$ cat src/rtl/dm_access_unit.sv
// ---------------------------------------------------------------------------
// dm_access_unit
//
// Load/store initiator between the MIPS execute stage and a word-indexed
// data memory. Accepts one byte, halfword or word request at a time,
// converts the byte address into a word index, holds dm_memread for
// READ_WAIT cycles before sampling read data, performs sub-word stores as
// read-modify-write and returns loads sign- or zero-extended.
//
// Parameters
//   READ_WAIT     cycles dm_memread is held before read data is sampled (>=1)
//   ADDR_BITS     word-index width of the data memory
//
// Ports
//   clk           rising-edge clock
//   reset         asynchronous, active-low reset
//   req_valid     request present
//   req_ready     unit idle; request accepted on a clk edge with req_valid=1
//   req_write     1 = store, 0 = load
//   req_size      00 byte, 01 halfword, 10 word, 11 illegal
//   req_unsigned  loads only: 1 = zero-extend, 0 = sign-extend
//   req_addr      byte address
//   req_wdata     store data, right-aligned
//   resp_valid    one-cycle completion pulse
//   resp_rdata    load result (0 for stores and errors)
//   resp_error    misaligned or illegal-size request
//   dm_read_adr   word index for reads, zero-extended
//   dm_write_adr  word index for writes, zero-extended
//   dm_write_data full word to write
//   dm_memread    read enable
//   dm_memwrite   write enable, memory commits on the clk edge
//   dm_read_data  memory read data
// ---------------------------------------------------------------------------
module dm_access_unit #(
    parameter int READ_WAIT = 1,
    parameter int ADDR_BITS = 8
) (
    input  logic        clk,
    input  logic        reset,
    input  logic        req_valid,
    output logic        req_ready,
    input  logic        req_write,
    input  logic [1:0]  req_size,
    input  logic        req_unsigned,
    input  logic [31:0] req_addr,
    input  logic [31:0] req_wdata,
    output logic        resp_valid,
    output logic [31:0] resp_rdata,
    output logic        resp_error,
    output logic [31:0] dm_read_adr,
    output logic [31:0] dm_write_adr,
    output logic [31:0] dm_write_data,
    output logic        dm_memread,
    output logic        dm_memwrite,
    input  logic [31:0] dm_read_data
);

    typedef enum logic [1:0] {
        IDLE,
        RD,
        WR,
        RESP
    } state_t;

    localparam int CNT_W = (READ_WAIT > 1) ? $clog2(READ_WAIT) : 1;
    localparam logic [CNT_W-1:0] CNT_INIT = CNT_W'(READ_WAIT - 1);

    localparam logic [1:0] SIZE_BYTE = 2'b00;
    localparam logic [1:0] SIZE_HALF = 2'b01;
    localparam logic [1:0] SIZE_WORD = 2'b10;
    localparam logic [1:0] SIZE_ILL  = 2'b11;

    state_t               state_q;
    logic [CNT_W-1:0]     waitCnt_q;
    logic [ADDR_BITS+1:0] addr_q;
    logic [1:0]           size_q;
    logic                 unsigned_q;
    logic                 write_q;
    logic [31:0]          wdata_q;
    logic [31:0]          readWord_q;
    logic [31:0]          rdata_q;
    logic                 error_q;

    logic        reqAccept;
    logic        reqError;
    logic [31:0] loadValue;
    logic [31:0] mergedWord;
    logic [31:0] wordIndex;
    logic [7:0]  loadByte;
    logic [15:0] loadHalf;

    // Address bits above the memory's word index are deliberately ignored.
    logic addr_unused;
    assign addr_unused = ^req_addr[31:ADDR_BITS+2];

    assign reqAccept = req_ready && req_valid;

    // Illegal size, odd halfword or non-word-aligned word requests never
    // touch memory.
    assign reqError = (req_size == SIZE_ILL)
                   || ((req_size == SIZE_HALF) && req_addr[0])
                   || ((req_size == SIZE_WORD) && (req_addr[1:0] != 2'b00));

    assign wordIndex = {{(32-ADDR_BITS){1'b0}}, addr_q[ADDR_BITS+1:2]};

    // Lane selection and extension applied to the word arriving from memory,
    // so the load result can be registered on the sampling edge.
    always_comb begin
        loadByte = dm_read_data[{addr_q[1:0], 3'b000} +: 8];
        loadHalf = addr_q[1] ? dm_read_data[31:16] : dm_read_data[15:0];
        case (size_q)
            SIZE_BYTE: loadValue = unsigned_q ? {24'h0, loadByte}
                                              : {{24{loadByte[7]}}, loadByte};
            SIZE_HALF: loadValue = unsigned_q ? {16'h0, loadHalf}
                                              : {{16{loadHalf[15]}}, loadHalf};
            default:   loadValue = dm_read_data;
        endcase
    end

    // Read-modify-write merge: the sampled word with only the target lane
    // replaced by the right-aligned store data.
    always_comb begin
        mergedWord = readWord_q;
        if (size_q == SIZE_BYTE) begin
            mergedWord[{addr_q[1:0], 3'b000} +: 8] = wdata_q[7:0];
        end else begin
            mergedWord[{addr_q[1], 4'b0000} +: 16] = wdata_q[15:0];
        end
    end

    // Main sequencer. Errors go straight to RESP, word stores skip the read,
    // loads and sub-word stores pass through RD for READ_WAIT cycles.
    always_ff @(posedge clk or negedge reset) begin
        if (!reset) begin
            state_q    <= IDLE;
            waitCnt_q  <= '0;
            addr_q     <= '0;
            size_q     <= '0;
            unsigned_q <= 1'b0;
            write_q    <= 1'b0;
            wdata_q    <= '0;
            readWord_q <= '0;
            rdata_q    <= '0;
            error_q    <= 1'b0;
        end else begin
            case (state_q)
                IDLE: begin
                    if (reqAccept) begin
                        addr_q     <= req_addr[ADDR_BITS+1:0];
                        size_q     <= req_size;
                        unsigned_q <= req_unsigned;
                        write_q    <= req_write;
                        wdata_q    <= req_wdata;
                        rdata_q    <= '0;
                        error_q    <= reqError;
                        waitCnt_q  <= CNT_INIT;
                        if (reqError) begin
                            state_q <= RESP;
                        end else if (req_write && (req_size == SIZE_WORD)) begin
                            state_q <= WR;
                        end else begin
                            state_q <= RD;
                        end
                    end
                end
                RD: begin
                    if (waitCnt_q == '0) begin
                        readWord_q <= dm_read_data;
                        if (write_q) begin
                            state_q <= WR;
                        end else begin
                            rdata_q <= loadValue;
                            state_q <= RESP;
                        end
                    end else begin
                        waitCnt_q <= waitCnt_q - CNT_W'(1);
                    end
                end
                WR: begin
                    state_q <= RESP;
                end
                default: begin
                    state_q <= IDLE;
                end
            endcase
        end
    end

    assign req_ready     = (state_q == IDLE);
    assign resp_valid    = (state_q == RESP);
    assign resp_rdata    = (state_q == RESP) ? rdata_q : 32'h0;
    assign resp_error    = (state_q == RESP) && error_q;
    assign dm_memread    = (state_q == RD);
    assign dm_memwrite   = (state_q == WR);
    assign dm_read_adr   = (state_q == RD) ? wordIndex : 32'h0;
    assign dm_write_adr  = (state_q == WR) ? wordIndex : 32'h0;
    assign dm_write_data = (state_q != WR)        ? 32'h0 :
                           (size_q == SIZE_WORD)  ? wdata_q : mergedWord;

endmodule

$ cat config.mk
export PLATFORM = ihp-sg13g2
export DESIGN_NAME = dm_access_unit
export DESIGN_NICKNAME = d
export VERILOG_FILES = /design/src/rtl/dm_access_unit.sv
export SDC_FILE = /design/constraint.sdc
export NUM_CORES = 1
export LEC_CHECK = 0
export BUFFER_PORTS_ARGS = -buffer_cell sg13g2_buf_2
export CAP_MARGIN = 0
export CORE_MARGIN = 25
export CORE_UTILIZATION = 46
export DETAILED_ROUTE_END_ITERATION = 10
export HOLD_SLACK_MARGIN = 0.15
export PLACE_DENSITY = 0.8
export SYNTH_ARGS = -nofsm -noshare
export SYNTH_HDL_FRONTEND = slang
export SYNTH_SLANG_ARGS = --single-unit
$ cat constraint.sdc
create_clock -name clk -period 1 [get_ports clk]
set_input_delay 0.2 -clock clk [delete_from_list [all_inputs] [get_ports clk]]
set_output_delay 0.2 -clock clk [all_outputs]
set_load 0.01 [all_outputs]
# --- After elaboration in Yosys (flattened, before gate mapping) ---
# Cells that the tools add are included.
op_classes:
  addsub: 3
  eq_ne: 12
  shift: 5
  muxes: 25
  bitwise_logic: 1
  n_reduce_logical: 16
op_table:
  columns: ["cell", "n"]
  rows:
  - ["32-bit two-way mux", 9]
  - ["32-bit one-hot mux with 2 select lines", 2]
  - ["32-bit bitwise mux", 2]
  - ["16-bit by 7-bit variable shift with 32-bit output (first input constant)", 1]
  - ["8-bit by 7-bit variable shift with 32-bit output (first input constant)", 1]
  - ["16-bit by 7-bit indexed part select with 32-bit output", 1]
  - ["32-bit by 6-bit indexed part select with 8-bit output", 1]
  - ["8-bit by 7-bit indexed part select with 32-bit output", 1]
  - ["16-bit two-way mux", 1]
  - ["8-bit two-way mux", 2]
  - ["5-bit negator with 7-bit output", 2]
  - ["2-bit == test (second input constant)", 5]
  - ["2-bit two-way mux", 4]
  - ["2-bit AND reduction", 4]
  - ["2-bit by 1-bit == test with 1-bit output (second input constant)", 3]
  - ["2-bit != test (second input constant)", 3]
  - ["2-bit one-hot mux with 3 select lines", 1]
  - ["1-bit logical AND", 5]
  - ["2-bit logical NOT", 2]
  - ["4-bit AND reduction", 1]
  - ["2-bit nonzero test", 2]
  - ["1-bit two-way mux", 3]
  - ["1-bit logical OR", 2]
  - ["2-bit by 1-bit != test with 1-bit output (second input constant)", 1]
  - ["other kinds (3)", 3]
word_totals:
  register_bits: 114
  elab_cells: 72

# --- Depth between registers and ports, before layout ---
# Gate-level depths: netlist (run 1).
depth:
  depth_word: 7
  ltp_mapped: 9

# --- Worst setup path before layout (run 1) ---
# OpenSTA, ideal clock, no wires.
synth_path:
  path_kind: "flip-flop to output port"
  start: "register addr_q[0]"
  end: "output port dm_write_data[17]"
  t_arrival_ns: 0.908
  required_ns: 0.800
  path_slack_ns: -0.108
  stages_incl_launch_ff: 7
  n_path_buf: 2
  path_cell_list: "dfrbpq_1 > buf_8 > nand2b_1 > buf_4 > o21ai_1 > mux2_1 > a21oi_1"
synth_via:
  elab_chain_cells: 6
synth_lines:
  columns: ["item", "line", "text"]
  rows:
  - ["start, declared", "75", "logic [ADDR_BITS+1:0] addr_q;"]
  - ["start signal, assigned", "149", "addr_q <= req_addr[ADDR_BITS+1:0];"]
  - ["5-bit negator with 7-bit output (*)", "125", "mergedWord[{addr_q[1:0], 3'b000} +: 8] = wdata_q[7:0];"]
  - ["8-bit by 7-bit indexed part select with 32-bit output / 8-bit by 7-bit variable shift with 32-bit output (equally long branches)", "125", null]
  - ["32-bit bitwise mux (*)", "125", null]
  - ["32-bit two-way mux (*)", "124", "if (size_q == SIZE_BYTE) begin"]
  - ["32-bit two-way mux (*)", "198", "(size_q == SIZE_WORD) ? wdata_q : mergedWord;"]
  - ["32-bit two-way mux (*)", "197", "assign dm_write_data = (state_q != WR) ? 32'h0 :"]
  - ["end, declared", "52", "output logic [31:0] dm_write_data,"]
# Mark *: on every way between the ends. The rest lies on a longest branch, timed or not.

# --- Final worst setup path (run 1) ---
layout_path:
  start: "register addr_q[0]"
  end: "output port dm_write_data[14]"
# The elaborated chain is that of the path after synthesis.

==> flow_summary.ini, run 1 <==
[run_status]
status = finished with violations
violations = fanout limit, setup timing

[timing]
drv_slew = 0
maxSlewHeadroom_pct = 91.0
min_period_ps = 1600
setup_slack_ps = -598
hold_violations = 0
tightest_slew_ps = 226
fin_crit_sh_pct = 160
max_freq_mhz = 626
drv_fanout = 1
finClkSkew_ps = 12.5
rsz0062_at_grt = true
setup_viol_count_final = 195

[global_route]
overflow = 0
track_usage_pct = 11.5
grt_max_degree = 17
grt_pass1_vias = 6903
antenna_found_initial = 0
grt_pass1_wl_um = 56600

[power_and_ir_drop]
ir_drop_mv = 32.3
p_leak_nw = 595
p_switching_mw = 9.77
pwr-share-clk_pct = 21.5
p_sw_share_pct = 30.8
power_frac_comb_pct = 45.7
p_per_area_nw_per_um2 = 1650
p_seq_share_pct = 32.8
cellInternalPower_mw = 22.0

[layout]
nets = 1219
final_core_util_pct = 77.7
stdcell_area_um2 = 19200
fillCellCount = 848
syn_to_final_growth_pct = 63.4
final-seq-area_um2 = 5550
diodes = 0
multiInputGateArea_um2 = 5420
drive_above_1_share_pct = 36.4

[clocking]
clk-insertion-delay-late_ps = 380
cts_sinks = 113
root_buffer = buf_8
worst_setup_hold_path_clk_slew_ps = 20
cts_buffer_depth = 3
cts_tree = done
cts-buffers-inserted = 49
cts_htree_levels = 5

[placed_design]
placed_area_um2 = 14100
port_buffers = 165
place_ws_ps = -232
place_hpwl_um = 26700
place.gp.congestion = 0.548

[route]
wl_metal3_um = 17000
metal4WireLength_um = 3940
num_vias = 7293
drt_iter0_markers = 737
wl_um = 43100
wl_metal2_um = 22200
drtPass1Iterations = 4
wire_per_inst_um = 38.2
vias_per_cell = 6.46
drc_errors = 0
antenna_left = 0

[synthesis]
postSynthAreaPerCell_um2 = 17.2
synth_seq_cells = 113
ys_seq_area_share_pct = 47.1
yosysWarnings = 1
yosys.area.top_type = dfrbpq_1
yosysTopAreaCellShare_pct = 47.1
ys_types = 31
synthTopCellsByArea = dfrbpq_1, mux2_1, a22oi_1, and2_1, buf_1
syn_area_um2 = 11800
syn_inst = 682

[worst_setup_path]
worstSetupStartpointType = flop
critPathKind = flop to primary output
end_kind = primary output
worstPathArrival_ps = 1400
crit_fanout = 6
required_ps = 800

[floorplanning]
die_area_um2 = 44000
chipHeight_um = 210
initial_core_util_pct = 47.6
n_tap_cell = 0
core_area_um2 = 24700
die_width_um = 210
num_rows = 41
ios = 236

[min_path]
hold_path.class = primary input to flop

[job]
maxCapViolCount = 0
-- stage by stage --
stage | power, mW | TNS (ps) | instances | hold WS [ps]
6_report | 31.8 | -51420 | 1129 | 234
3_3_place_gp | 19.6 | -11050 | 934 | 298
4_1_cts | 28.6 | -40970 | 1101 | 150
5_1_grt | 32.9 | -62260 | 1129 | 223
2_1_floorplan | 16.1 | -347 | 729 | 277
3_5_place_dp | 19.9 | -15200 | 935 | 303
-- synthesized netlist by cell type --
cell type and count:
a221oi_1 3, nand2b_1 14, nor2b_2 1, inv_1 15
tielo 1, a21oi_1 42, o21ai_1 49, nand3b_1 1
nand4_1 1, nor3_2 1, or2_1 7, a21oi_2 2
buf_1 64, nor3_1 8, a21o_1 8, inv_8 1
and2_1 56, and4_1 1, buf_4 14, buf_8 6
buf_2 21, mux2_1 105, dfrbpq_1 113, nor2_2 2
nand2_1 58, and3_1 2, nand2b_2 2, nor2b_1 17
nand3_1 3, nor2_1 2, a22oi_1 62
-- layout make-up --
cell class	count	share of cell area, %
Sequential cell	113	28.9
Multi-Input combinational cell	447	28.2
Tie cell	48	1.81
Clock inverter	15	0.425
Clock buffer	49	7.83
Inverter	16	0.567
Timing Repair Buffer	441	32.2
-- critical path, stage by stage (launching register included) --
cell and delay, ps:
dfrbpq_2 200, buf_1 80, or2_1 150, a21oi_2 150, buf_1 120, a22oi_1 90
a21oi_2 120, buf_2 120
-- sequential cells by signal (all words and copies together), names as in the netlist --
name,count
unsigned_q,1
error_q,1
readWord_q,32
size_q,2
state_q,2
write_q,1
wdata_q,32
addr_q,10
rdata_q,32
-- repair_timing --
| action | in CTS | in global routing |
|---|---|---|
| cloned | 0 | 0 |
| pin swaps | 59 | 32 |
| setup buffers | 33 | 37 |
| endpoints found under the setup margin | 161 | 191 |
| gates resized for setup | 126 | 110 |
| hold buffers | 78 | 2 |
| hold endpoints to repair | 111 | 4 |
-- kinds of logic after synthesis --
group | Yosys count | synth area share (%)
AND/OR/NAND/NOR | 176 | 13.0
AO/OA/AOI/OAI | 166 | 14.2
buffers and inverters | 121 | 9.36
flip-flops | 113 | 47.1
multiplexers | 105 | 16.2
other | 1 | 0.0618
-- cells in the final DEF (no fill, tap or decap), drive strengths merged --
| master | count |
|---|---|
| or2 | 7 |
| o21ai | 49 |
| nand2b | 16 |
| nand2 | 58 |
| nand3b | 1 |
| nor2b | 18 |
| and2 | 56 |
| mux2 | 105 |
| dfrbpq | 113 |
| inv | 31 |
| a21oi | 44 |
| dlygate4sd3 | 80 |
| and4 | 1 |
| nand3 | 3 |
| a22oi | 62 |
| a221oi | 3 |
| buf | 410 |
| a21o | 8 |
| nor2 | 4 |
| and3 | 2 |
| nor3 | 9 |
| tielo | 48 |
| nand4 | 1 |
-- per-layer routing --
| layer | track usage (%) | up-vias | part of all wire [%] |
|---|---|---|---|
| Metal3 | 16.7 | 518 | 39 |
| Metal2 | 29.5 | 3498 | 52 |
| Metal4 | 1.11 | 2 | 9.1 |
| Metal1 | - | 3275 | - |
| Metal5 | 0 | - | 0.0023 |
-- path summary, 6_finish.rpt --
check | start | end | slack [ps] | cells past startpoint
worst min register to register | rdata_q[9]$_DFFE_PN0P_ | rdata_q[9]$_DFFE_PN0P_ | 320 | 2
min in group asynchronous | reset | wdata_q[26]$_DFFE_PN0P_ | 250 | 3
max in group asynchronous | reset | rdata_q[29]$_DFFE_PN0P_ | 180 | 4
worst min-delay path | dm_read_data[7] | readWord_q[7]$_DFFE_PN0P_ | 230 | 3
worst max-delay path | addr_q[0]$_DFFE_PN0P_ | dm_write_data[14] | -600 | 7
worst max register to register | addr_q[1]$_DFFE_PN0P_ | rdata_q[8]$_DFFE_PN0P_ | -310 | 8
-- power groups by stage --
stage | combinational, mW | clock (mW) | sequential [mW]
2_1_floorplan | 6.38 | 0 | 9.77
3_3_place_gp | 9.38 | 0 | 10.2
3_5_place_dp | 9.61 | 0 | 10.3
4_1_cts | 11.6 | 6.71 | 10.3
5_1_grt | 15.3 | 7.07 | 10.6
6_report | 14.5 | 6.81 | 10.4
Note: power is estimated with default switching activity, not from simulation.
==> inputs of run 2 (changes only) <==
- CTS_BUF_LIST: unset -> sg13g2_buf_2 sg13g2_buf_4 sg13g2_buf_8
==> run 2 against run 1 <==
Net effect: the flow still finishes with violations (fanout limit, setup timing); final area shrank 4.7%; critical endpoint is now dm_write_data[4]; final cell count shrank 1.8%; core utilization shrank 3.7 points.
==> flow_summary.ini, run 2 (same netlist as run 1, synthesis figures left out) <==
[floorplanning]
ios = 236
die_width_um = 210
initial_core_util_pct = 47.6
die_area_um2 = 44000
chipHeight_um = 210
core_area_um2 = 24700
num_rows = 41
n_tap_cell = 0

[global_route]
grt_pass1_vias = 6737
antenna_found_initial = 0
track_usage_pct = 11.2
grt_pass1_wl_um = 55300
overflow = 0
grt_max_degree = 17

[route]
num_vias = 7059
vias_per_cell = 6.37
wire_per_inst_um = 35.9
drtPass1Iterations = 5
antenna_left = 0
wl_metal2_um = 20800
drc_errors = 0
wl_metal3_um = 16100
metal4WireLength_um = 2960
drt_iter0_markers = 620
wl_um = 39800

[timing]
setup_slack_ps = -479
max_freq_mhz = 676
drv_slew = 0
drv_fanout = 1
rsz0062_at_grt = true
min_period_ps = 1480
holdWs_ps = 168
setup_viol_count_final = 161
hold_violations = 0
finClkSkew_ps = 8.99
fin_crit_sh_pct = 148
maxSlewHeadroom_pct = 91.3
tightest_slew_ps = 219

[worst_setup_path]
reg2reg_depth = 8
slowest_delay_ps = 200
worstReg2RegEnd = rdata_q[12]$_DFFE_PN0P_
end_kind = primary output
cp-startpoint = addr_q[0]$_DFFE_PN0P_
worstPathArrival_ps = 1280
crit_slowest_cell = dfrbpq_2
crit_chain = buf_2 > nor2b_2 > o21ai_1 > buf_4 > nand2_2 > a21oi_2 > buf_2
critPathKind = flop to primary output
required_ps = 800
cpMostUsedCell = buf_2
worstSetupStartpointType = flop
r2r_slack_ps = -360
crit_fanout = 8
r2r-start = addr_q[1]$_DFFE_PN0P_

[power_and_ir_drop]
p_per_area_nw_per_um2 = 1590
p_sw_share_pct = 30.6
p_switching_mw = 8.90
p_seq_share_pct = 35.7
pwr-share-clk_pct = 18.6
cellInternalPower_mw = 20.2
ir_drop_mv = 20.2
power_frac_comb_pct = 45.7
p_leak_nw = 624

[clocking]
cts_tree = done
cts-buffers-inserted = 49
clk-insertion-delay-late_ps = 310
worst_setup_hold_path_clk_slew_ps = 20
cts_htree_levels = 5
cts_buffer_depth = 3
root_buffer = buf_8
cts_sinks = 113

[placed_design]
place.gp.congestion = 0.548
place_ws_ps = -232
dp_cells = 935
port_buffers = 165
place_hpwl_um = 26700

[layout]
diodes = 0
top_regs = rdata_q x32, readWord_q x32, wdata_q x32
nets = 1199
final_cell_mix = buf_2, dfrbpq_1, mux2_1
mostFrequentLayoutCell = buf_2
final_core_util_pct = 74.1
finalNonFillerCells = 1109
syn_to_final_growth_pct = 55.6
drive_above_1_share_pct = 36.1

[min_path]
hold_start = dm_read_data[28]
hold_path.class = primary input to flop
worstHoldEndpoint = readWord_q[28]$_DFFE_PN0P_
whs_path_depth = 2

[run_status]
violations = fanout limit, setup timing
status = finished with violations

[job]
maxCapViolCount = 0
run 2: cell types whose count changed in the layout (fill, tap and decap cells not counted), sizes merged:
cell | previous run | this run
dlygate4sd3 | 80 | 74
buf | 410 | 396
run 2: worst max-delay path by stage:
stage	cells after the start	end
global route	7	dm_write_data[4]
global placement	5	dm_write_data[19]
finish	7	dm_write_data[4]
CTS	7	dm_write_data[2]
detailed placement	5	dm_write_data[17]
floorplan	6	dm_write_data[17]
run 2: layer usage:
metal	vias to the layer above	share of wire, %	track usage, %
Metal4	0	7.4	0.275
Metal3	457	40	16.3
Metal1	3229	-	-
Metal5	-	0	0
Metal2	3373	52	29.8
run 2: repair_timing:
item                                    4_1_cts  5_1_grt
gates cloned                                  0        0
hold endpoints to repair                     91        0
hold buffers                                 74        0
setup buffers                                28       21
pin swaps                                    55       32
endpoints found under the setup margin      162      191
gates resized for setup                     122       75
run 2: layout make-up:
type,instances,area [um^2]
clock buffer,49,1160
clock inverter,15,81.6
fill,945,6410
inverter,16,109
multi-input combinational,447,5350
sequential,113,5550
tie,48,348
timing repair buffer,421,5690
run 2: power groups by stage:
| stage | combinational, mW | clock [mW] | sequential (mW) |
|---|---|---|---|
| floorplan | 6.38 | 0 | 9.77 |
| global placement | 9.38 | 0 | 10.2 |
| detailed placement | 9.61 | 0 | 10.3 |
| CTS | 11.5 | 5.34 | 10.3 |
| global route | 14.1 | 5.66 | 10.5 |
| finish | 13.3 | 5.41 | 10.4 |
run 2: worst max-delay path, delay by kind of cell, from the launching register on:
family / cells / cell delay [ps]
AO/OA/AOI/OAI: 2 / 240
buffers and inverters: 3 / 390
flip-flops: 1 / 200
AND/OR/NAND/NOR: 2 / 160
run 2: per-stage QoR:
step | power [mW] | TNS, ps | area [um^2]
CTS | 27.1 | -37830 | 17600
global placement | 19.6 | -11050 | 14100
finish | 29.1 | -37210 | 18300
floorplan | 16.1 | -347 | 12100
global route | 30.3 | -45980 | 18300
detailed placement | 19.9 | -15200 | 14100
==> inputs of run 3 (changes only) <==
- ABC_AREA: unset -> 1
==> run 3 against run 2 <==
Net effect: the flow still finishes with violations (fanout limit, setup timing); sequential share of layout area down 1.3 points; non-clock buffer count rose by 23; die area down 0.84%; synthesized cell count increased by 11%; routed wire length is 10% higher; largest power group unchanged; highest routed layer is now Metal5.
==> flow_summary.ini, run 3 <==
[synthesis]
ys_seq_area_share_pct = 47.6
synth_seq_cells = 113
synth_xor_xnor_area_share_pct = 0
yosysTopAreaCellShare_pct = 47.6
ys_types = 28
yosysMostFrequentCell = nand2_1
synthTopCellsByArea = dfrbpq_1, nand2_1, mux2_1, a21oi_1, buf_1
yosysWarnings = 1
postSynthAreaPerCell_um2 = 15.4
yosys.area_share.simple_pct = 20.0
synth_ff_type = dfrbpq_1
synth_comb_area_leader = simple AND/OR/NAND/NOR gates
synth_common_cells = nand2_1, dfrbpq_1, buf_1
syn_area_um2 = 11600
syn_inst = 755
synth_compound_area_share_pct = 13.5
yosys.area.top_type = dfrbpq_1
synth_mux_area_share_pct = 7.65

[worst_setup_path]
reg2reg_depth = 10
worstReg2RegEnd = rdata_q[9]$_DFFE_PN0P_
cpMostUsedCell = nand2_2
crit_chain = nor2_2 > inv_4 > nand2_2 > nand2_2 > buf_1 > o21ai_1 > a21oi_2 > buf_2
r2r_slack_ps = -290
crit_slowest_cell = dfrbpq_2
worstSetupStartpointType = flop
worstPathArrival_ps = 1380
required_ps = 800
cp-startpoint = size_q[0]$_DFFE_PN0P_
cp.buffers_inverters = 3
crit_fanout = 5
cp-endpoint = dm_write_data[3]
critPathTopFamily = simple AND/OR/NAND/NOR gates
r2r-start = addr_q[1]$_DFFE_PN0P_
end_kind = primary output
slowest_delay_ps = 210
critical_path_depth = 8
critPathKind = flop to primary output

[power_and_ir_drop]
p_switching_mw = 9.50
p_sw_share_pct = 32.6
pwr-share-clk_pct = 18.7
cellInternalPower_mw = 19.7
p_per_area_nw_per_um2 = 1530
ir_drop_mv = 21.5
power_frac_comb_pct = 46.9
p_leak_nw = 594
p_seq_share_pct = 34.4

[timing]
drv_fanout = 1
rsz0062_at_grt = true
hold_violations = 0
max_freq_mhz = 631
fin_crit_sh_pct = 158
setup_slack_ps = -585
tightest_slew_ps = 207
min_period_ps = 1580
finClkSkew_ps = 8.02
maxSlewHeadroom_pct = 91.7
drv_slew = 0
setup_viol_count_final = 166

[placed_design]
place_hpwl_um = 26500
port_buffers = 165
place_ws_ps = -230
dp_cells = 1024
place.gp.congestion = 0.567

[layout]
drive_above_1_share_pct = 41.5
syn_to_final_growth_pct = 64.1
multiInputGateArea_um2 = 5250
nets = 1307
final-seq-area_um2 = 5550
diodes = 0
mostFrequentLayoutCell = buf_2
finalNonFillerCells = 1217
fillCellCount = 811
top_regs = rdata_q x32, readWord_q x32, wdata_q x32
final_core_util_pct = 77.7
final_cell_mix = buf_2, nand2_1, dfrbpq_1

[global_route]
track_usage_pct = 11.0
grt_pass1_wl_um = 54200
grt_pass1_vias = 6856
overflow = 0
antenna_found_initial = 0
grt_max_degree = 17

[floorplanning]
num_rows = 41
die_width_um = 209
ios = 236
die_area_um2 = 43700
chipHeight_um = 209
initial_core_util_pct = 47.4
core_area_um2 = 24500
n_tap_cell = 0

[route]
num_vias = 7754
wl_um = 43800
drt_iter0_markers = 842
antenna_left = 0
drc_errors = 0
vias_per_cell = 6.37
drtPass1Iterations = 4
wire_per_inst_um = 36.0

[clocking]
cts_tree = done
worst_setup_hold_path_clk_slew_ps = 20
cts_sinks = 113
cts-buffers-inserted = 49
cts_buffer_depth = 3
clk-insertion-delay-late_ps = 310
root_buffer = buf_8
cts_htree_levels = 5

[run_status]
violations = fanout limit, setup timing
status = finished with violations

[min_path]
hold_path.class = primary input to flop

[job]
maxCapViolCount = 0
-- run 3: cell count changes in the layout (fill, tap and decap cells not counted), sizes merged, moves of 7 or more --
cell	previous run	this run
a21oi	44	60
a221oi	3	12
a22oi	62	29
and2	56	0
buf	396	418
inv	31	72
mux2	105	49
nand2	58	154
nand2b	16	5
nand3	3	23
nor2	4	65
nor2b	18	32
or2	7	0
-- run 3: logic make-up after synthesis --
| kind of cell | count (synthesis) |
|---|---|
| other cells | 1 |
| buf+inv | 150 |
| flops | 113 |
| compound gates | 157 |
| simple gates | 285 |
| mux | 49 |
-- run 3: how the worst min path moves through the flow --
stage | start | to | slack (ps) | depth (start not counted)
after floorplan | rdata_q[0]$_DFFE_PN0P_ | rdata_q[0]$_DFFE_PN0P_ | 270 | 2
after global placement | rdata_q[18]$_DFFE_PN0P_ | rdata_q[18]$_DFFE_PN0P_ | 280 | 2
after detailed placement | rdata_q[29]$_DFFE_PN0P_ | rdata_q[29]$_DFFE_PN0P_ | 280 | 2
after CTS | dm_read_data[30] | readWord_q[30]$_DFFE_PN0P_ | 150 | 2
after global routing | dm_read_data[23] | readWord_q[23]$_DFFE_PN0P_ | 230 | 3
final | dm_read_data[7] | readWord_q[7]$_DFFE_PN0P_ | 250 | 4
-- run 3: tightest hold or removal path: stages --
cell     delay (ps)
buf_2            80
inv_1            70
buf_1           100
a21oi_1          60
-- run 3: routing by layer --
metal	global-route usage, %	vias to the layer above	routed length [um]	part of all wire (%)
Metal5	0	-	118	0.27
Metal4	0.708	23	5540	13
Metal3	15.6	669	16800	38
Metal2	29.2	3638	21400	49
Metal1	-	3424	-	-
-- run 3: final cells by class --
cell class / instances / share of cell area, %
inverters: 57 / 2.02
clock buffers: 49 / 6.06
clock inverters: 15 / 0.428
tie cells: 48 / 1.83
multi-input cells: 491 / 27.5
repair buffers: 444 / 33.1
flip-flops and latches: 113 / 29.1
-- run 3: through the flow --
step	hold WS [ps]	TNS, ps	area, um^2	power, mW
final	247	-36300	19100	29.2
after global routing	234	-46200	19100	30.2
after CTS	154	-29740	17800	26.2
after detailed placement	282	-9280	14100	18.7
after global placement	281	-5200	14100	18.4
after floorplan	265	-327	12000	15.1
-- run 3: timing repair --
action / in CTS / in global routing
endpoints found under the setup margin: 150 / 185
endpoints found under the hold margin: 75 / 1
gates resized for setup: 141 / 143
cloned: 0 / 0
hold buffers: 74 / 1
setup buffers: 28 / 35
pin swaps: 13 / 37
-- run 3: power groups by stage --
stage	clock network [mW]	registers (mW)	logic, mW
2_1_floorplan	0	9.49	5.61
3_3_place_gp	0	9.86	8.55
3_5_place_dp	0	9.88	8.79
4_1_cts	5.31	9.89	11.0
5_1_grt	5.68	10.2	14.4
6_report	5.45	10.0	13.7
